File: src/rtl/zps2_key_decoder_if.sv
// PS/2 line and decoded-key bundle shared by the PS/2 key decoder and its driver.
// The master drives the raw PS/2 lines, and the slave (the decoder) drives the key levels and strobes.
interface zps2_key_decoder_if;
  logic       iPS2Clk;
  logic       iPS2Data;
  logic       o1;
  logic       o2;
  logic       oEnter;
  logic [7:0] oByte;
  logic       oByteValid;
  logic       oFrameErr;

  modport master (
    output iPS2Clk, iPS2Data,
    input  o1, o2, oEnter, oByte, oByteValid, oFrameErr
  );

  modport slave (
    input  iPS2Clk, iPS2Data,
    output o1, o2, oEnter, oByte, oByteValid, oFrameErr
  );
endinterface

File: src/rtl/zps2_key_decoder.sv
// PS/2 scan-code-set-2 receiver. It turns the make/break sequences for '1', '2' and
// Enter into held-key levels that feed the main-menu FSM.
module zps2_key_decoder #(
  parameter int unsigned TIMEOUT_CYCLES = 10000,
  parameter int unsigned SYNC_STAGES    = 2
) (
  input  logic                 clk,
  input  logic                 iReset,
  zps2_key_decoder_if.slave    bus
);

  localparam int unsigned TW = $clog2(TIMEOUT_CYCLES + 1);

  typedef enum logic [1:0] {
    ST_IDLE   = 2'd0,
    ST_DATA   = 2'd1,
    ST_PARITY = 2'd2,
    ST_STOP   = 2'd3
  } state_t;

  function automatic logic odd_parity(input logic [8:0] v);
    return ^v;
  endfunction

  logic [SYNC_STAGES-1:0] clk_sync_q;
  logic [SYNC_STAGES-1:0] data_sync_q;
  logic                   clk_prev_q;
  logic                   ps2_clk_s;
  logic                   ps2_data_s;
  logic                   fall_s;

  state_t                 state_q, state_d;
  logic [7:0]             shift_q, shift_d;
  logic [2:0]             bit_cnt_q, bit_cnt_d;
  logic                   parity_q, parity_d;
  logic [TW-1:0]          tmo_q, tmo_d;
  logic                   done_s, ok_s, tmo_err_s;

  logic [7:0]             byte_q;
  logic                   valid_q, err_q;
  logic                   brk_q, brk_d, ext_q, ext_d;
  logic                   k1_q, k1_d, k2_q, k2_d, ke_q, ke_d;

  assign ps2_clk_s  = clk_sync_q[SYNC_STAGES-1];
  assign ps2_data_s = data_sync_q[SYNC_STAGES-1];
  assign fall_s     = clk_prev_q & ~ps2_clk_s;

  // Synchronise the PS/2 lines and keep the previous clock level for edge detection.
  always_ff @(posedge clk or posedge iReset) begin
    if (iReset) begin
      clk_sync_q  <= {SYNC_STAGES{1'b1}};
      data_sync_q <= {SYNC_STAGES{1'b1}};
      clk_prev_q  <= 1'b1;
    end else begin
      clk_sync_q  <= {clk_sync_q[SYNC_STAGES-2:0], bus.iPS2Clk};
      data_sync_q <= {data_sync_q[SYNC_STAGES-2:0], bus.iPS2Data};
      clk_prev_q  <= ps2_clk_s;
    end
  end

  // Receiver state register.
  always_ff @(posedge clk or posedge iReset) begin
    if (iReset) begin
      state_q   <= ST_IDLE;
      shift_q   <= 8'h00;
      bit_cnt_q <= 3'd0;
      parity_q  <= 1'b0;
      tmo_q     <= '0;
    end else begin
      state_q   <= state_d;
      shift_q   <= shift_d;
      bit_cnt_q <= bit_cnt_d;
      parity_q  <= parity_d;
      tmo_q     <= tmo_d;
    end
  end

  // Receiver next state, frame check and mid-frame timeout.
  always_comb begin
    state_d   = state_q;
    shift_d   = shift_q;
    bit_cnt_d = bit_cnt_q;
    parity_d  = parity_q;
    tmo_d     = tmo_q;
    done_s    = 1'b0;
    ok_s      = 1'b0;
    tmo_err_s = 1'b0;

    case (state_q)
      ST_IDLE: begin
        if (fall_s && !ps2_data_s) begin
          state_d   = ST_DATA;
          bit_cnt_d = 3'd0;
        end else begin
          state_d = ST_IDLE;
        end
      end
      ST_DATA: begin
        if (fall_s) begin
          shift_d = {ps2_data_s, shift_q[7:1]};
          if (bit_cnt_q == 3'd7) begin
            state_d = ST_PARITY;
          end else begin
            bit_cnt_d = bit_cnt_q + 3'd1;
          end
        end else begin
          state_d = ST_DATA;
        end
      end
      ST_PARITY: begin
        if (fall_s) begin
          parity_d = ps2_data_s;
          state_d  = ST_STOP;
        end else begin
          state_d = ST_PARITY;
        end
      end
      ST_STOP: begin
        if (fall_s) begin
          state_d = ST_IDLE;
          done_s  = 1'b1;
          ok_s    = odd_parity({parity_q, shift_q}) & ps2_data_s;
        end else begin
          state_d = ST_STOP;
        end
      end
      default: begin
        state_d = ST_IDLE;
      end
    endcase

    // A falling edge restarts the timeout window; the counter rests at zero in IDLE.
    if (state_q == ST_IDLE) begin
      tmo_d = '0;
    end else if (fall_s) begin
      tmo_d = '0;
    end else if (tmo_q == TW'(TIMEOUT_CYCLES - 1)) begin
      tmo_d     = '0;
      state_d   = ST_IDLE;
      tmo_err_s = 1'b1;
    end else begin
      tmo_d = tmo_q + TW'(1);
    end
  end

  // Byte and strobe outputs, registered one cycle after the stop edge.
  always_ff @(posedge clk or posedge iReset) begin
    if (iReset) begin
      byte_q  <= 8'h00;
      valid_q <= 1'b0;
      err_q   <= 1'b0;
    end else begin
      byte_q  <= (done_s && ok_s) ? shift_q : byte_q;
      valid_q <= done_s & ok_s;
      err_q   <= (done_s & ~ok_s) | tmo_err_s;
    end
  end

  // Make/break decoder next state, acting on each valid byte or frame error.
  always_comb begin
    brk_d = brk_q;
    ext_d = ext_q;
    k1_d  = k1_q;
    k2_d  = k2_q;
    ke_d  = ke_q;
    if (valid_q) begin
      case (byte_q)
        8'hE0:   ext_d = 1'b1;
        8'hF0:   brk_d = 1'b1;
        default: begin
          if (!ext_q) begin
            case (byte_q)
              8'h16:   k1_d = ~brk_q;
              8'h1E:   k2_d = ~brk_q;
              8'h5A:   ke_d = ~brk_q;
              default: k1_d = k1_q;
            endcase
          end else begin
            k1_d = k1_q;
          end
          brk_d = 1'b0;
          ext_d = 1'b0;
        end
      endcase
    end else if (err_q) begin
      brk_d = 1'b0;
      ext_d = 1'b0;
    end else begin
      brk_d = brk_q;
    end
  end

  // Decoder flag and key-level registers.
  always_ff @(posedge clk or posedge iReset) begin
    if (iReset) begin
      brk_q <= 1'b0;
      ext_q <= 1'b0;
      k1_q  <= 1'b0;
      k2_q  <= 1'b0;
      ke_q  <= 1'b0;
    end else begin
      brk_q <= brk_d;
      ext_q <= ext_d;
      k1_q  <= k1_d;
      k2_q  <= k2_d;
      ke_q  <= ke_d;
    end
  end

  assign bus.o1         = k1_q;
  assign bus.o2         = k2_q;
  assign bus.oEnter     = ke_q;
  assign bus.oByte      = byte_q;
  assign bus.oByteValid = valid_q;
  assign bus.oFrameErr  = err_q;

endmodule

File: src/flat_wrapper.sv
// flat-port wrapper written by rule: the top's interface ports become plain ports
module zps2_key_decoder_flat 
#(
  parameter int unsigned TIMEOUT_CYCLES = 10000,
  parameter int unsigned SYNC_STAGES    = 2
)
  (clk, iReset, bus_iPS2Clk, bus_iPS2Data, bus_o1, bus_o2, bus_oEnter, bus_oByte, bus_oByteValid, bus_oFrameErr);
  zps2_key_decoder_if bus_i ();
  input  logic clk;
  input  logic iReset;
  input wire logic [$bits(bus_i.iPS2Clk)-1:0] bus_iPS2Clk;
  input wire logic [$bits(bus_i.iPS2Data)-1:0] bus_iPS2Data;
  output wire logic [$bits(bus_i.o1)-1:0] bus_o1;
  output wire logic [$bits(bus_i.o2)-1:0] bus_o2;
  output wire logic [$bits(bus_i.oEnter)-1:0] bus_oEnter;
  output wire logic [$bits(bus_i.oByte)-1:0] bus_oByte;
  output wire logic [$bits(bus_i.oByteValid)-1:0] bus_oByteValid;
  output wire logic [$bits(bus_i.oFrameErr)-1:0] bus_oFrameErr;
  assign bus_i.iPS2Clk = bus_iPS2Clk;
  assign bus_i.iPS2Data = bus_iPS2Data;
  assign bus_o1 = bus_i.o1;
  assign bus_o2 = bus_i.o2;
  assign bus_oEnter = bus_i.oEnter;
  assign bus_oByte = bus_i.oByte;
  assign bus_oByteValid = bus_i.oByteValid;
  assign bus_oFrameErr = bus_i.oFrameErr;
  zps2_key_decoder #(.TIMEOUT_CYCLES(TIMEOUT_CYCLES), .SYNC_STAGES(SYNC_STAGES)) u_core (.clk(clk), .iReset(iReset), .bus(bus_i));
endmodule
File: config.mk
export PLATFORM = ihp-sg13g2
export DESIGN_NAME = zps2_key_decoder_flat
export DESIGN_NICKNAME = d
export VERILOG_FILES = /design/src/rtl/zps2_key_decoder_if.sv /design/src/rtl/zps2_key_decoder.sv /design/src/flat_wrapper.sv
export SDC_FILE = /design/constraint.sdc
export NUM_CORES = 1
export LEC_CHECK = 0
export BUFFER_PORTS_ARGS = -buffer_cell sg13g2_buf_4
export CAP_MARGIN = 20
export CORE_MARGIN = 35
export CORE_UTILIZATION = 63
export DETAILED_ROUTE_END_ITERATION = 7
export GPL_ROUTABILITY_DRIVEN = 0
export PLACE_DENSITY = 0.89
export SLEW_MARGIN = 20
export SYNTH_ARGS = -nofsm -noshare
export SYNTH_HDL_FRONTEND = slang
export SYNTH_SLANG_ARGS = --single-unit
export TNS_END_PERCENT = 30
File: constraint.sdc
create_clock -name clk -period 4.1 [get_ports clk]
set_clock_uncertainty 0.15 [all_clocks]
set_input_delay 0.41 -clock clk [delete_from_list [all_inputs] [get_ports clk]]
set_output_delay 0.41 -clock clk [all_outputs]
set_load 0.03 [all_outputs]
-- Word level (Yosys, flattened, before mapping)
Cells that the tools add are included.
- add/subtract/negate cells: 2
- $mul: 0
- div/mod/pow operators: 0
- magnitude comparators: 0
- equal/unequal tests: 15
- shift operators: 0
- mux-type cells: 28
- bitwise logic cells: 10
- reductions and logical operators: 16
- operator list (kind ; count):
    2-to-1 mux 14 bit ; 3
    == test 8 x 5 -> 1 bit, second input constant ; 2
    == test 8 bit, second input constant ; 2
    AND reduction 4 bit ; 4
    adder 14 x 1 -> 14 bit, second input constant ; 1
    == test 14 bit, second input constant ; 1
    2-to-1 mux 1 bit ; 12
    2-to-1 mux 2 bit ; 6
    2-to-1 mux 3 bit ; 3
    parity 9 bit ; 1
    == test 8 x 7 -> 1 bit, second input constant ; 1
    one-hot mux 2 bit (4 select lines) ; 1
    AND reduction 2 bit ; 4
    != test 2 bit, second input constant ; 3
    one-hot mux 3 bit (2 select lines) ; 1
    NOT 1 bit ; 5
    bitwise AND 1 bit ; 4
    == test 2 bit, second input constant ; 2
    != test 2 x 1 -> 1 bit, second input constant ; 2
    one-hot mux 1 bit (2 select lines) ; 2
    nonzero test 2 bit ; 2
    adder 3 x 1 -> 3 bit, second input constant ; 1
    == test 3 bit, second input constant ; 1
    == test 2 x 1 -> 1 bit, second input constant ; 1
    other kinds (5) ; 6
- flip-flop bits (word level): 48
- bits in latches: 0
- memory bits (writable): 0
- memory bits (read-only): 0
- input bits: 4
- output and inout port bits: 13
- logic and storage cells: 87
- memories: 0

-- Logic depth before layout (Yosys ltp)
Gate-level depths: netlist of run 1.
- word-level depth: 8
- gate-level depth with buffers: 7
- mapped depth without buffers: 5

-- Least setup slack after synthesis of run 1
No wires, ideal clock.
- kind: reg2reg
- from: register u_core.byte_q[4] (netlist: u_core.bus.oByte[4])
- to: register u_core.ke_q (netlist: u_core.bus.oEnter)
- setup time: 0.122 ns
- arrival: 0.951 ns
- required time: 3.828 ns
- slack: 2.877 ns
- stages on the path, launching flop included: 6
- path buffers: 0
- period minus slack after synthesis: 1.223 ns
- cells stage by stage: dfrbpq_1 nand2b_1 nor4_1 nand2_1 nor3_1 mux2_1
- longest elaborated chain between the ends: 4
- elaborated cells between the ends (all ways): 6
- those cells by class: eq/ne (3); bitwise (1); reduce/logical (2)
- ends and longest elaborated chain (what ; line ; source):
    start: declaration ; zps2_key_decoder.sv:39 ; logic [7:0] byte_q;
    start signal: assignment ; zps2_key_decoder.sv:153 ; byte_q <= (done_s && ok_s) ? shift_q : byte_q;
    == test 8 bit ; zps2_key_decoder.sv:167 ; case (byte_q)
    OR reduction 2 bit (no line) ; -- ;
    NOT 1 bit (no line) ; -- ;
    AND reduction 4 bit (no line) (*) ; -- ;
    end signal: assignment ; zps2_key_decoder.sv:206 ; ke_q <= ke_d;
    end: declaration ; zps2_key_decoder.sv:42 ; logic k1_q, k1_d, k2_q, k2_d, ke_q, ke_d;
Mark *: on every way between the ends. The rest lies on a longest branch, timed or not.
A chain may end at the register's enable or synchronous reset.

-- Final worst setup path of run 1
- from: register u_core.clk_sync_q[1]
- to: register u_core.byte_q[6] (netlist: u_core.bus.oByte[6])
- longest elaborated chain between the ends: 5
- elaborated cells between the ends (all ways): 7
- those cells by class: mux (4); bitwise (2); reduce/logical (1)
- ends and longest elaborated chain (what ; line ; source):
    start: declaration ; zps2_key_decoder.sv:25 ; logic [SYNC_STAGES-1:0] clk_sync_q;
    start signal: assignment ; zps2_key_decoder.sv:51 ; clk_sync_q <= {SYNC_STAGES{1'b1}};
    start signal: assignment ; zps2_key_decoder.sv:55 ; clk_sync_q <= {clk_sync_q[SYNC_STAGES-2:0], bus.iPS2Clk};
    NOT 1 bit (*) ; zps2_key_decoder.sv:46 ; assign fall_s = clk_prev_q & ~ps2_clk_s;
    bitwise AND 1 bit (*) ; zps2_key_decoder.sv:46 ;
    2-to-1 mux 1 bit ; zps2_key_decoder.sv:119 ; if (fall_s) begin
    2-to-1 mux 1 bit ; zps2_key_decoder.sv:89 ; case (state_q)
    logical AND 1 bit (*) ; zps2_key_decoder.sv:153 ;
Marks and branches as above.

==> run summary, run 1 <==
STATUS
------------------------------------------------------------------------------------
Result of the run ..................................................... finished clean

SYNTHESIS
------------------------------------------------------------------------------------
Largest area contributor in the netlist ...............................     dfrbpq_1
Sequential cell area fraction in the yosys report .....................        59.9%
Cell Area, Synth ......................................................  0.00393 mm²
Main area contributors after synthesis ................................ dfrbpq_1 60%, mux2_1 8.3%, nor2_1 4.4%, xnor2_1 4.4%, xor2_1 3.0%
Area share of the largest cell type after synthesis ...................        59.9%
Mux contribution to synthesized area ..................................        8.32%
Area share of and/or/nand/nor cells after synthesis ...................        16.5%
Net count of the mapped netlist .......................................          202
Post-synthesis cell type count ........................................           27
Synth warnings ........................................................            1
Xor/xnor share of the synthesized area ................................        7.39%
Number of storage elements in the synthesis netlist ...................           48
Dominant combinational cell family by area after synthesis ............ simple AND/OR/NAND/NOR gates
Number of instances in the synthesized netlist ........................          198
Synthesized area per cell .............................................     19.8 µm²
Compound-Gate Fraction of Synth Area ..................................        4.71%

PLACE
------------------------------------------------------------------------------------
Worst slack, placed ...................................................      2.59 ns
# port buffers ........................................................           16
Post-DP HPWL ..........................................................      4640 µm

ROUTING
------------------------------------------------------------------------------------
Wirelength per Cell ...................................................      25.2 µm
Number of routed nets with antenna violations .........................            0
Number of DRC violations after detailed routing .......................            0
Via Count .............................................................        1,453
Routed WL .............................................................      5790 µm
Routed wl Metal3 ......................................................      2260 µm
Initial DRC count .....................................................          109
DRT Metal2 WL .........................................................      3410 µm
TritonRoute pass-1 iters ..............................................            4
Routed vias/inst ......................................................         6.32
Metal4 WL post-DR .....................................................       114 µm

GLOBAL ROUTE
------------------------------------------------------------------------------------
Initial antenna violation count .......................................            0
GR Metal2 Demand/Resource .............................................        10.0%
Metal4 demand-to-capacity share in global routing .....................           0%
Global-route wire length before repair ................................      9450 µm
Overflow after GRT ....................................................            0
Busiest layer in global routing .......................................       Metal2
GR Layer Usage Metal3 .................................................        5.44%
Global router's overall resource usage ................................        3.74%
Largest net degree at the start of global routing .....................            9
Via count of the first global-routing pass ............................        1,504

TIMING
------------------------------------------------------------------------------------
RSZ-0062 raised after global routing ..................................           no
F_max .................................................................    0.695 GHz
Number of failing setup endpoints in the final timing report ..........            0
Setup slack of the critical path after layout .........................      2.66 ns
Max-slew violation count ..............................................            0
Tmin final ............................................................      1.44 ns
Final setup TNS .......................................................         0 ns
Slew headroom .........................................................        88.7%
Max-fanout violation count ............................................            0
Tightest Pin Transition ...............................................     0.284 ns
Period Utilization, post-route ........................................        35.1%
Final Hold Viols ......................................................            0

POWER
------------------------------------------------------------------------------------
Worst vdd rail ir drop ................................................      2.41 mV
LEAKAGE ...............................................................       132 nW
Internal Pwr Total ....................................................   0.000821 W
Combinational Power Share .............................................         9.6%
Share of power burned in the clock network ............................        17.2%
Part of the power in registers ........................................        73.2%
Switching share of total power ........................................        16.8%
Net switching power ...................................................   0.000166 W
Power Density .........................................................   228 mW/mm²

DIE
------------------------------------------------------------------------------------
Tap cell count ........................................................            0
Floorplan die width ...................................................       149 µm
Number of top-level design ports ......................................           17
Standard-cell rows ....................................................           20
Initial cell density of the core ......................................        66.0%
Core Box Area .........................................................  0.00595 mm²
Die Y-Extent ..........................................................       149 µm
Die area ..............................................................   0.0222 mm²

CTS
------------------------------------------------------------------------------------
Clock root buffer .....................................................        buf_4
TritonCTS clock tree ..................................................         done
Num CTS Buffers .......................................................            9
Clock latency of the later-clocked register in the worst-skew pair ....      0.22 ns
Clock-pin slew on the worst setup and hold paths ......................      0.04 ns
Number of buffers inserted for hold repair after clock tree synthesis .            0
Maximum level of the CTS H-tree .......................................            3
CTS max path bufs .....................................................            2
Setup repair bufs after CTS ...........................................            0
Sink Count ............................................................           48
Number of gates resized after CTS .....................................            0

FINAL LAYOUT
------------------------------------------------------------------------------------
Highest-count cells in the layout ignoring fill and taps .............. 48 x dfrbpq_1, 25 x buf_4, 24 x nor2_1
Count of inserted antenna diode cells .................................            0
Share of final-layout standard cells stronger than drive strength 1 ...        11.7%
P&R area growth vs syn ................................................        10.1%
Net count of the finished layout ......................................          236
Commonest non-fill, non-tap cell in the layout ........................     dfrbpq_1

WORST SETUP PATH
------------------------------------------------------------------------------------
Required time reported for the critical path endpoint .................      4.05 ns
CP Class .............................................................. register to register
Type of element capturing the critical path ...........................     register
Startpoint type of the worst setup path ...............................     register
Arrival @ worst endpoint ..............................................      1.39 ns
Maximum fanout count along the critical path ..........................            8

MIN PATH
------------------------------------------------------------------------------------
Hold Path Class ....................................................... register to register

RUN
------------------------------------------------------------------------------------
MaxCap Viol Count .....................................................            0

synthesized netlist by cell type, drive strengths merged:
master,n
or3,1
nand2b,5
o21ai,11
a21oi,4
a21o,3
nor2,24
xnor2,12
nand2,15
dfrbpq,48
and3,1
or2,1
nor4,3
a22oi,1
nor2b,2
nand4,5
nor3,4
and2,2
nand3,10
mux2,18
buf,4
or4,2
inv,14
xor2,8
power groups by stage:
| stage | Clock (W) | Combinational (W) | Sequential [W] |
|---|---|---|---|
| after detailed placement | 0 | 0.0000942 | 0.000731 |
| after CTS | 0.000175 | 0.0000945 | 0.000723 |
| after global placement | 0 | 0.0000888 | 0.000727 |
| after global routing | 0.000189 | 0.000102 | 0.000727 |
| after floorplan | 0 | 0.0000791 | 0.000719 |
| final | 0.000170 | 0.0000948 | 0.000723 |
sequential cells by signal, summed over array words and instances (netlist names), 2 cells and up:
signal and count:
u_core.clk_sync_q 2, u_core.bit_cnt_q 3, u_core.bus.oByte 8, u_core.data_sync_q 2
u_core.shift_q 8, u_core.state_q 2, u_core.tmo_q 14
cell type report:
| class | instances | area (µm²) |
|---|---|---|
| inverter | 14 | 76.2 |
| clock buffer | 9 | 131 |
| multi-input combinational | 132 | 1450 |
| timing repair buffer | 27 | 312 |
| sequential | 48 | 2350 |
| fill | 236 | 1630 |
through the flow:
step | hold WS, ns | std cells | total power (W) | util (%) | instance area (µm²)
after global placement | 0.0344 | 221 | 0.000816 | 70.4 | 4190
final | 0.0445 | 230 | 0.000987 | 72.6 | 4320
after global routing | 0.0495 | 230 | 0.00102 | 72.6 | 4320
after detailed placement | 0.0342 | 221 | 0.000825 | 70.4 | 4190
after floorplan | 0.0336 | 198 | 0.000798 | - | 3930
after CTS | 0.0453 | 230 | 0.000992 | 72.6 | 4320
cells by family after synthesis:
family                    after synthesis
buffers and inverters                  18
AOI/OAI and AO/OA                      19
and+or+nand+nor                        75
DFF                                    48
muxes                                  18
xor gates and xnor gates               20
path summary, 6_finish.rpt:
kind	to	slack (ns)	startpoint	depth (start not counted)
setup / recovery	u_core.bus.oByte[6]	2.66	u_core.clk_sync_q[1]	6
hold / removal	u_core.clk_sync_q[1]	0.04	u_core.clk_sync_q[0]	0
setup reg to reg	u_core.bus.oByte[6]	2.66	u_core.clk_sync_q[1]	6
hold reg to reg	u_core.clk_sync_q[1]	0.04	u_core.clk_sync_q[0]	0
max in group asynchronous	u_core.shift_q[0]	2.81	iReset	5
min in group asynchronous	u_core.tmo_q[8]	0.33	iReset	2
worst max-delay path, cell delays in order (launching register included):
cell and delay (ns):
dfrbpq_1 0.20, nor2b_2 0.19, nand2_2 0.10, or4_1 0.19
mux2_1 0.14, buf_1 0.18, mux2_1 0.17
per-layer routing:
layer   up-vias  part of all wire (%)
Metal5        -                     0
Metal4        0                   2.0
Metal3       32                    39
Metal2      651                    59
Metal1      770                     -
Note: power is estimated with default switching activity, not from simulation.
==> inputs of run 2 (changes only) <==
--- a/config.mk
+++ b/config.mk
@@ -8,10 +8,10 @@
 export BUFFER_PORTS_ARGS = -buffer_cell sg13g2_buf_4
 export CAP_MARGIN = 20
 export CORE_MARGIN = 35
-export CORE_UTILIZATION = 63
+export CORE_UTILIZATION = 53
 export DETAILED_ROUTE_END_ITERATION = 7
 export GPL_ROUTABILITY_DRIVEN = 0
-export PLACE_DENSITY = 0.89
+export PLACE_DENSITY = 0.79
 export SLEW_MARGIN = 20
 export SYNTH_ARGS = -nofsm -noshare
 export SYNTH_HDL_FRONTEND = slang
==> constraint.sdc (replaced) <==
create_clock -name clk -period 1.3 [get_ports clk]
set_clock_uncertainty 0.15 [all_clocks]
set_input_delay 0.13 -clock clk [delete_from_list [all_inputs] [get_ports clk]]
set_output_delay 0.13 -clock clk [all_outputs]
set_load 0.03 [all_outputs]
==> run summary, run 2 (synthesis gave the netlist of run 1 again) <==
STATUS
------------------------------------------------------------------------------------
Result of the run ..................................................... finished clean

GLOBAL ROUTE
------------------------------------------------------------------------------------
Via count of the first global-routing pass ............................        1,465
Largest net degree at the start of global routing .....................            9
Initial antenna violation count .......................................            0
Overflow after GRT ....................................................            0
Global-route wire length before repair ................................      8650 µm
Global router's overall resource usage ................................        3.15%

FINAL LAYOUT
------------------------------------------------------------------------------------
Commonest non-fill, non-tap cell in the layout ........................     dfrbpq_1
Max FFs per register ..................................................           14
Net count of the finished layout ......................................          255
Highest-count cells in the layout ignoring fill and taps .............. 45 x dfrbpq_1, 25 x buf_4, 24 x nor2_1, 24 x buf_1, 18 x mux2_1
Share of final-layout standard cells stronger than drive strength 1 ...        13.7%
Most flop-heavy register .............................................. u_core.tmo_q
Count of inserted antenna diode cells .................................            0
Final core area utilization ...........................................        63.2%
P&R area growth vs syn ................................................        15.0%
Fillcell total ........................................................          346

POWER
------------------------------------------------------------------------------------
Power Density .........................................................   696 mW/mm²
LEAKAGE ...............................................................       191 nW
Worst vdd rail ir drop ................................................      8.08 mV
Total power ...........................................................    0.00314 W

TIMING
------------------------------------------------------------------------------------
Tmin final ............................................................      1.25 ns
Final Hold Viols ......................................................            0
Max-fanout violation count ............................................            0
Post-route worst hold slack ...........................................    0.0460 ns
Slew headroom .........................................................        88.3%
Number of failing setup endpoints in the final timing report ..........            0
Max-slew violation count ..............................................            0
Period Utilization, post-route ........................................        96.4%
F_max .................................................................    0.798 GHz
RSZ-0062 raised after global routing ..................................          yes
Tightest Pin Transition ...............................................     0.293 ns

ROUTING
------------------------------------------------------------------------------------
TritonRoute pass-1 iters ..............................................            4
Via Count .............................................................        1,421
DRT Metal2 WL .........................................................      3120 µm
Routed wl Metal3 ......................................................      2170 µm
Wirelength per Cell ...................................................      21.5 µm
Initial DRC count .....................................................           84
Routed vias/inst ......................................................         5.71
Number of DRC violations after detailed routing .......................            0
Routed WL .............................................................      5350 µm
Number of routed nets with antenna violations .........................            0
Metal4 WL post-DR .....................................................        68 µm

DIE
------------------------------------------------------------------------------------
Die area ..............................................................   0.0244 mm²
Number of top-level design ports ......................................           17
Die Y-Extent ..........................................................       156 µm
Initial cell density of the core ......................................        55.0%
Tap cell count ........................................................            0
Core Box Area .........................................................  0.00715 mm²
Standard-cell rows ....................................................           22
Floorplan die width ...................................................       156 µm

WORST SETUP PATH
------------------------------------------------------------------------------------
Arrival @ worst endpoint ..............................................      1.21 ns
Cell depth of the worst flop-to-flop path .............................            6
CP most frequent cell .................................................      xnor2_1
Worst-path cell with the longest stage delay ..........................       mux2_1
Critical path depth in cells ..........................................            6
Required time reported for the critical path endpoint .................      1.26 ns
Maximum fanout count along the critical path ..........................            8
CP Class .............................................................. register to register
Cell family with most CP delay ........................................ XOR/XNOR gates
Startpoint type of the worst setup path ...............................     register
Count of buffering cells on the critical path with inverters included .            1
Cell Chain, Critical Path ............................................. xnor2_1, xnor2_1, xnor2_1, mux2_1, buf_8, mux2_1
Type of element capturing the critical path ...........................     register
Highest cell delay on the worst timing path ...........................      0.21 ns
Internal reg-to-reg setup slack .......................................      0.05 ns

CTS
------------------------------------------------------------------------------------
Clock latency of the later-clocked register in the worst-skew pair ....      0.23 ns
Clock root buffer .....................................................        buf_4
Num CTS Buffers .......................................................            9
Maximum level of the CTS H-tree .......................................            3
CTS max path bufs .....................................................            2
TritonCTS clock tree ..................................................         done
Sink Count ............................................................           48
Clock-pin slew on the worst setup and hold paths ......................      0.04 ns

MIN PATH
------------------------------------------------------------------------------------
Hold Path Class ....................................................... register to register
Number of stages on the worst hold path ...............................            0

RUN
------------------------------------------------------------------------------------
MaxCap Viol Count .....................................................            0

PLACE
------------------------------------------------------------------------------------
# port buffers ........................................................           16
Post-DP HPWL ..........................................................      4310 µm

-- run 2: changes by cell type in the layout (fill, tap and decap cells not counted), sizes merged --
cell,before,now
dlygate4sd3,0,3
buf,36,52
-- run 2: worst reg2reg max path, delay by kind of cell (launching register included) --
family / cells / stage delay (ns)
buffers and inverters: 1 / 0.10
muxes: 2 / 0.34
xor gates and xnor gates: 3 / 0.35
DFF: 1 / 0.20
-- run 2: metrics by stage --
stage	setup WS [ns]	setup TNS, ns	std cells	cell area [µm²]
after global routing	-0.00477	-0.00982	249	4510
after global placement	0.0725	0	235	4310
after CTS	0.0241	0	247	4490
after detailed placement	0.0357	0	235	4310
after floorplan	0.0767	0	198	3930
final	0.0465	0	249	4510
-- run 2: power by group --
part	switching, W	internal (W)	total (W)
Combinational	0.000174	0.000188	0.000362
Clock	0.000281	0.000254	0.000535
Sequential	0.0000641	0.00218	0.00224
-- run 2: final timing paths --
kind | from | end
max | u_core.shift_q[0] | u_core.bus.oByte[4]
min | u_core.clk_sync_q[0] | u_core.clk_sync_q[1]
max reg2reg | u_core.shift_q[0] | u_core.bus.oByte[4]
min reg2reg | u_core.clk_sync_q[0] | u_core.clk_sync_q[1]
max in group asynchronous | iReset | u_core.clk_prev_q
min in group asynchronous | iReset | u_core.shift_q[0]
-- run 2: cell type report --
cell class	count	area, µm²	share of cell area, %
Inverter	14	78.0	1.73
Clock buffer	9	131	2.89
Multi-Input combinational cell	132	1450	32.2
Timing Repair Buffer	46	497	11.0
Sequential cell	48	2360	52.2
-- run 2: metal layers --
layer | share of wire [%] | vias up | global-route usage, %
Metal1 | - | 808 | -
Metal2 | 58 | 599 | 8.20
Metal3 | 41 | 14 | 4.79
Metal4 | 1.3 | 0 | 0
Metal5 | 0 | - | 0
-- run 2: what timing repair did --
action	CTS	global route
setup buffers	0	2
resized for setup	0	4
setup endpoints to repair	0	9
hold endpoints to repair	4	0
hold buffers	3	0
==> inputs of run 3 (changes only) <==
--- a/config.mk
+++ b/config.mk
@@ -5,11 +5,11 @@
 export SDC_FILE = /design/constraint.sdc
 export NUM_CORES = 1
 export LEC_CHECK = 0
-export BUFFER_PORTS_ARGS = -buffer_cell sg13g2_buf_4
 export CAP_MARGIN = 20
 export CORE_MARGIN = 35
-export CORE_UTILIZATION = 53
+export CORE_UTILIZATION = 55
 export DETAILED_ROUTE_END_ITERATION = 7
+export DONT_BUFFER_PORTS = 1
 export GPL_ROUTABILITY_DRIVEN = 0
 export PLACE_DENSITY = 0.79
 export SLEW_MARGIN = 20
==> constraint.sdc (replaced) <==
create_clock -name clk -period 1.05 [get_ports clk]
set_clock_uncertainty 0.15 [all_clocks]
set_input_delay 0.105 -clock clk [delete_from_list [all_inputs] [get_ports clk]]
set_output_delay 0.105 -clock clk [all_outputs]
set_load 0.03 [all_outputs]
==> run summary, run 3 (synthesis gave the netlist of run 1 again) <==
POWER
----------------------------------------------------------------------------------
Internal Pwr Total ..................................................    0.00328 W
Share of power burned in the clock network ..........................        17.2%
Total power .........................................................    0.00400 W
Switching share of total power ......................................        18.0%
Combinational Power Share ...........................................        13.9%
LEAKAGE .............................................................       150 nW
Worst vdd rail ir drop ..............................................      7.45 mV
Net switching power .................................................   0.000721 W
Power Density .......................................................   841 mW/mm²
Part of the power in registers ......................................        68.9%

TIMING
----------------------------------------------------------------------------------
Slew headroom .......................................................        90.7%
Max-slew violation count ............................................            0
Number of failing setup endpoints in the final timing report ........           32
Post-route worst hold slack .........................................    0.0502 ns
Max-fanout violation count ..........................................            0
Period Utilization, post-route ......................................         119%
Tightest Pin Transition .............................................     0.233 ns
F_max ...............................................................    0.798 GHz
Setup slack of the critical path after layout .......................    -0.202 ns
Tmin final ..........................................................      1.25 ns
RSZ-0062 raised after global routing ................................          yes
Final Hold Viols ....................................................            0

ROUTING
----------------------------------------------------------------------------------
Routed vias/inst ....................................................         6.17
TritonRoute pass-1 iters ............................................            4
Wirelength per Cell .................................................      25.9 µm
Routed WL ...........................................................      7210 µm
Number of DRC violations after detailed routing .....................            0
Routed wl Metal3 ....................................................      2690 µm
Max layer used ......................................................       Metal4
Metal4 WL post-DR ...................................................       486 µm
Via Count ...........................................................        1,715
Initial DRC count ...................................................          130
Number of routed nets with antenna violations .......................            0
DRT Metal2 WL .......................................................      4030 µm

FINAL LAYOUT
----------------------------------------------------------------------------------
Max FFs per register ................................................           14
P&R area growth vs syn ..............................................        21.3%
Net count of the finished layout ....................................          284
Fin area ............................................................  0.00476 mm²
Count of inserted antenna diode cells ...............................            0
Share of final-layout standard cells stronger than drive strength 1 .        18.0%
Highest-count cells in the layout ignoring fill and taps ............ 57 x buf_1, 43 x dfrbpq_1, 19 x nor2_1
Most flop-heavy register ............................................ u_core.tmo_q
Commonest non-fill, non-tap cell in the layout ......................        buf_1

DIE
----------------------------------------------------------------------------------
Die area ............................................................   0.0239 mm²
Floorplan die width .................................................       154 µm
Tap cell count ......................................................            0
Die Y-Extent ........................................................       154 µm
Initial cell density of the core ....................................        58.9%
Standard-cell rows ..................................................           21
Number of top-level design ports ....................................           17
Core Box Area .......................................................  0.00667 mm²

PLACE
----------------------------------------------------------------------------------
# port buffers ......................................................            0
Post-DP HPWL ........................................................      5670 µm
Placed cell area ....................................................  0.00444 mm²

CTS
----------------------------------------------------------------------------------
Maximum level of the CTS H-tree .....................................            3
Num CTS Buffers .....................................................            9
Clock latency of the later-clocked register in the worst-skew pair ..      0.23 ns
Sink Count ..........................................................           48
TritonCTS clock tree ................................................         done
Clock-pin slew on the worst setup and hold paths ....................      0.04 ns
CTS max path bufs ...................................................            2
Clock root buffer ...................................................        buf_4

MIN PATH
----------------------------------------------------------------------------------
Hold Path Class ..................................................... register to register
Worst Hold Launch ................................................... u_core.data_sync_q[0]

WORST SETUP PATH
----------------------------------------------------------------------------------
Worst Setup SP ...................................................... u_core.parity_q
Startpoint type of the worst setup path .............................     register
Arrival @ worst endpoint ............................................      1.20 ns
Maximum fanout count along the critical path ........................            7
Required time reported for the critical path endpoint ...............      1.00 ns
CP Class ............................................................ register to register
Worst r2r src ....................................................... u_core.parity_q
Type of element capturing the critical path .........................     register

GLOBAL ROUTE
----------------------------------------------------------------------------------
Largest net degree at the start of global routing ...................            9
Overflow after GRT ..................................................            0
Initial antenna violation count .....................................            0
Via count of the first global-routing pass ..........................        1,714
Global router's overall resource usage ..............................        4.06%
Global-route wire length before repair ..............................    11,000 µm

STATUS
----------------------------------------------------------------------------------
Result of the run ................................................... finished with violations
Failing checks ...................................................... setup timing

RUN
----------------------------------------------------------------------------------
MaxCap Viol Count ...................................................            0

run 3: cell types whose count changed in the layout (fill, tap and decap cells not counted), moves of 3 or more:
cell	delta
buf_1	+33
buf_2	+7
buf_4	-12
nand2_1	-3
nand2_2	+3
nor2_1	-5
nor2_2	+5
run 3: layout make-up:
type	count	area, µm²
Clock buffer	9	131
Fill cell	284	1910
Inverter	14	78.0
Multi-Input combinational cell	132	1540
Sequential cell	48	2360
Timing Repair Buffer	75	657
run 3: what timing repair did:
action                                  CTS  global route
hold buffers                              2             0
endpoints found under the setup margin   36            38
hold endpoints to repair                  2             0
setup buffers                             0             4
pin swaps                                 8            10
gates resized for setup                  16            16
run 3: worst paths after layout:
kind	endpoint	slack [ns]	cells after the start
setup / recovery	u_core.bus.oByte[3]	-0.20	6
hold / removal	u_core.data_sync_q[1]	0.05	0
setup reg to reg	u_core.bus.oByte[3]	-0.20	6
hold reg to reg	u_core.data_sync_q[1]	0.05	0
max in group asynchronous	u_core.tmo_q[3]	0.53	2
min in group asynchronous	u_core.bus.oByte[7]	0.06	2
run 3: worst max-delay path, stage by stage, from the launching register on:
cell and delay [ns]:
dfrbpq_2 0.20, xnor2_1 0.11, xnor2_1 0.12, xnor2_1 0.11
mux2_1 0.21, buf_8 0.10, mux2_1 0.13
run 3: layer usage:
| layer | vias to the layer above | global-route usage, % |
|---|---|---|
| Metal1 | 874 | - |
| Metal2 | 764 | 10.8 |
| Metal3 | 77 | 5.63 |
| Metal4 | 0 | 0.350 |
| Metal5 | - | 0 |
run 3: power groups by stage:
stage | sequential (W) | clock, W | combinational [W]
floorplan | 0.00281 | 0 | 0.000309
global placement | 0.00278 | 0 | 0.000495
detailed placement | 0.00279 | 0 | 0.000533
CTS | 0.00276 | 0.000697 | 0.000551
global route | 0.00276 | 0.000759 | 0.000613
finish | 0.00276 | 0.000690 | 0.000557
run 3: stage by stage:
| stage | utilization, % | cells | worst slack [ns] | TNS [ns] |
|---|---|---|---|---|
| 2_1_floorplan | - | 198 | -0.173 | -2.30 |
| 3_3_place_gp | 66.6 | 263 | -0.142 | -2.12 |
| 3_5_place_dp | 66.6 | 263 | -0.191 | -3.89 |
| 4_1_cts | 70.0 | 274 | -0.201 | -3.02 |
| 5_1_grt | 71.4 | 278 | -0.253 | -5.25 |
| 6_report | 71.4 | 278 | -0.202 | -3.14 |
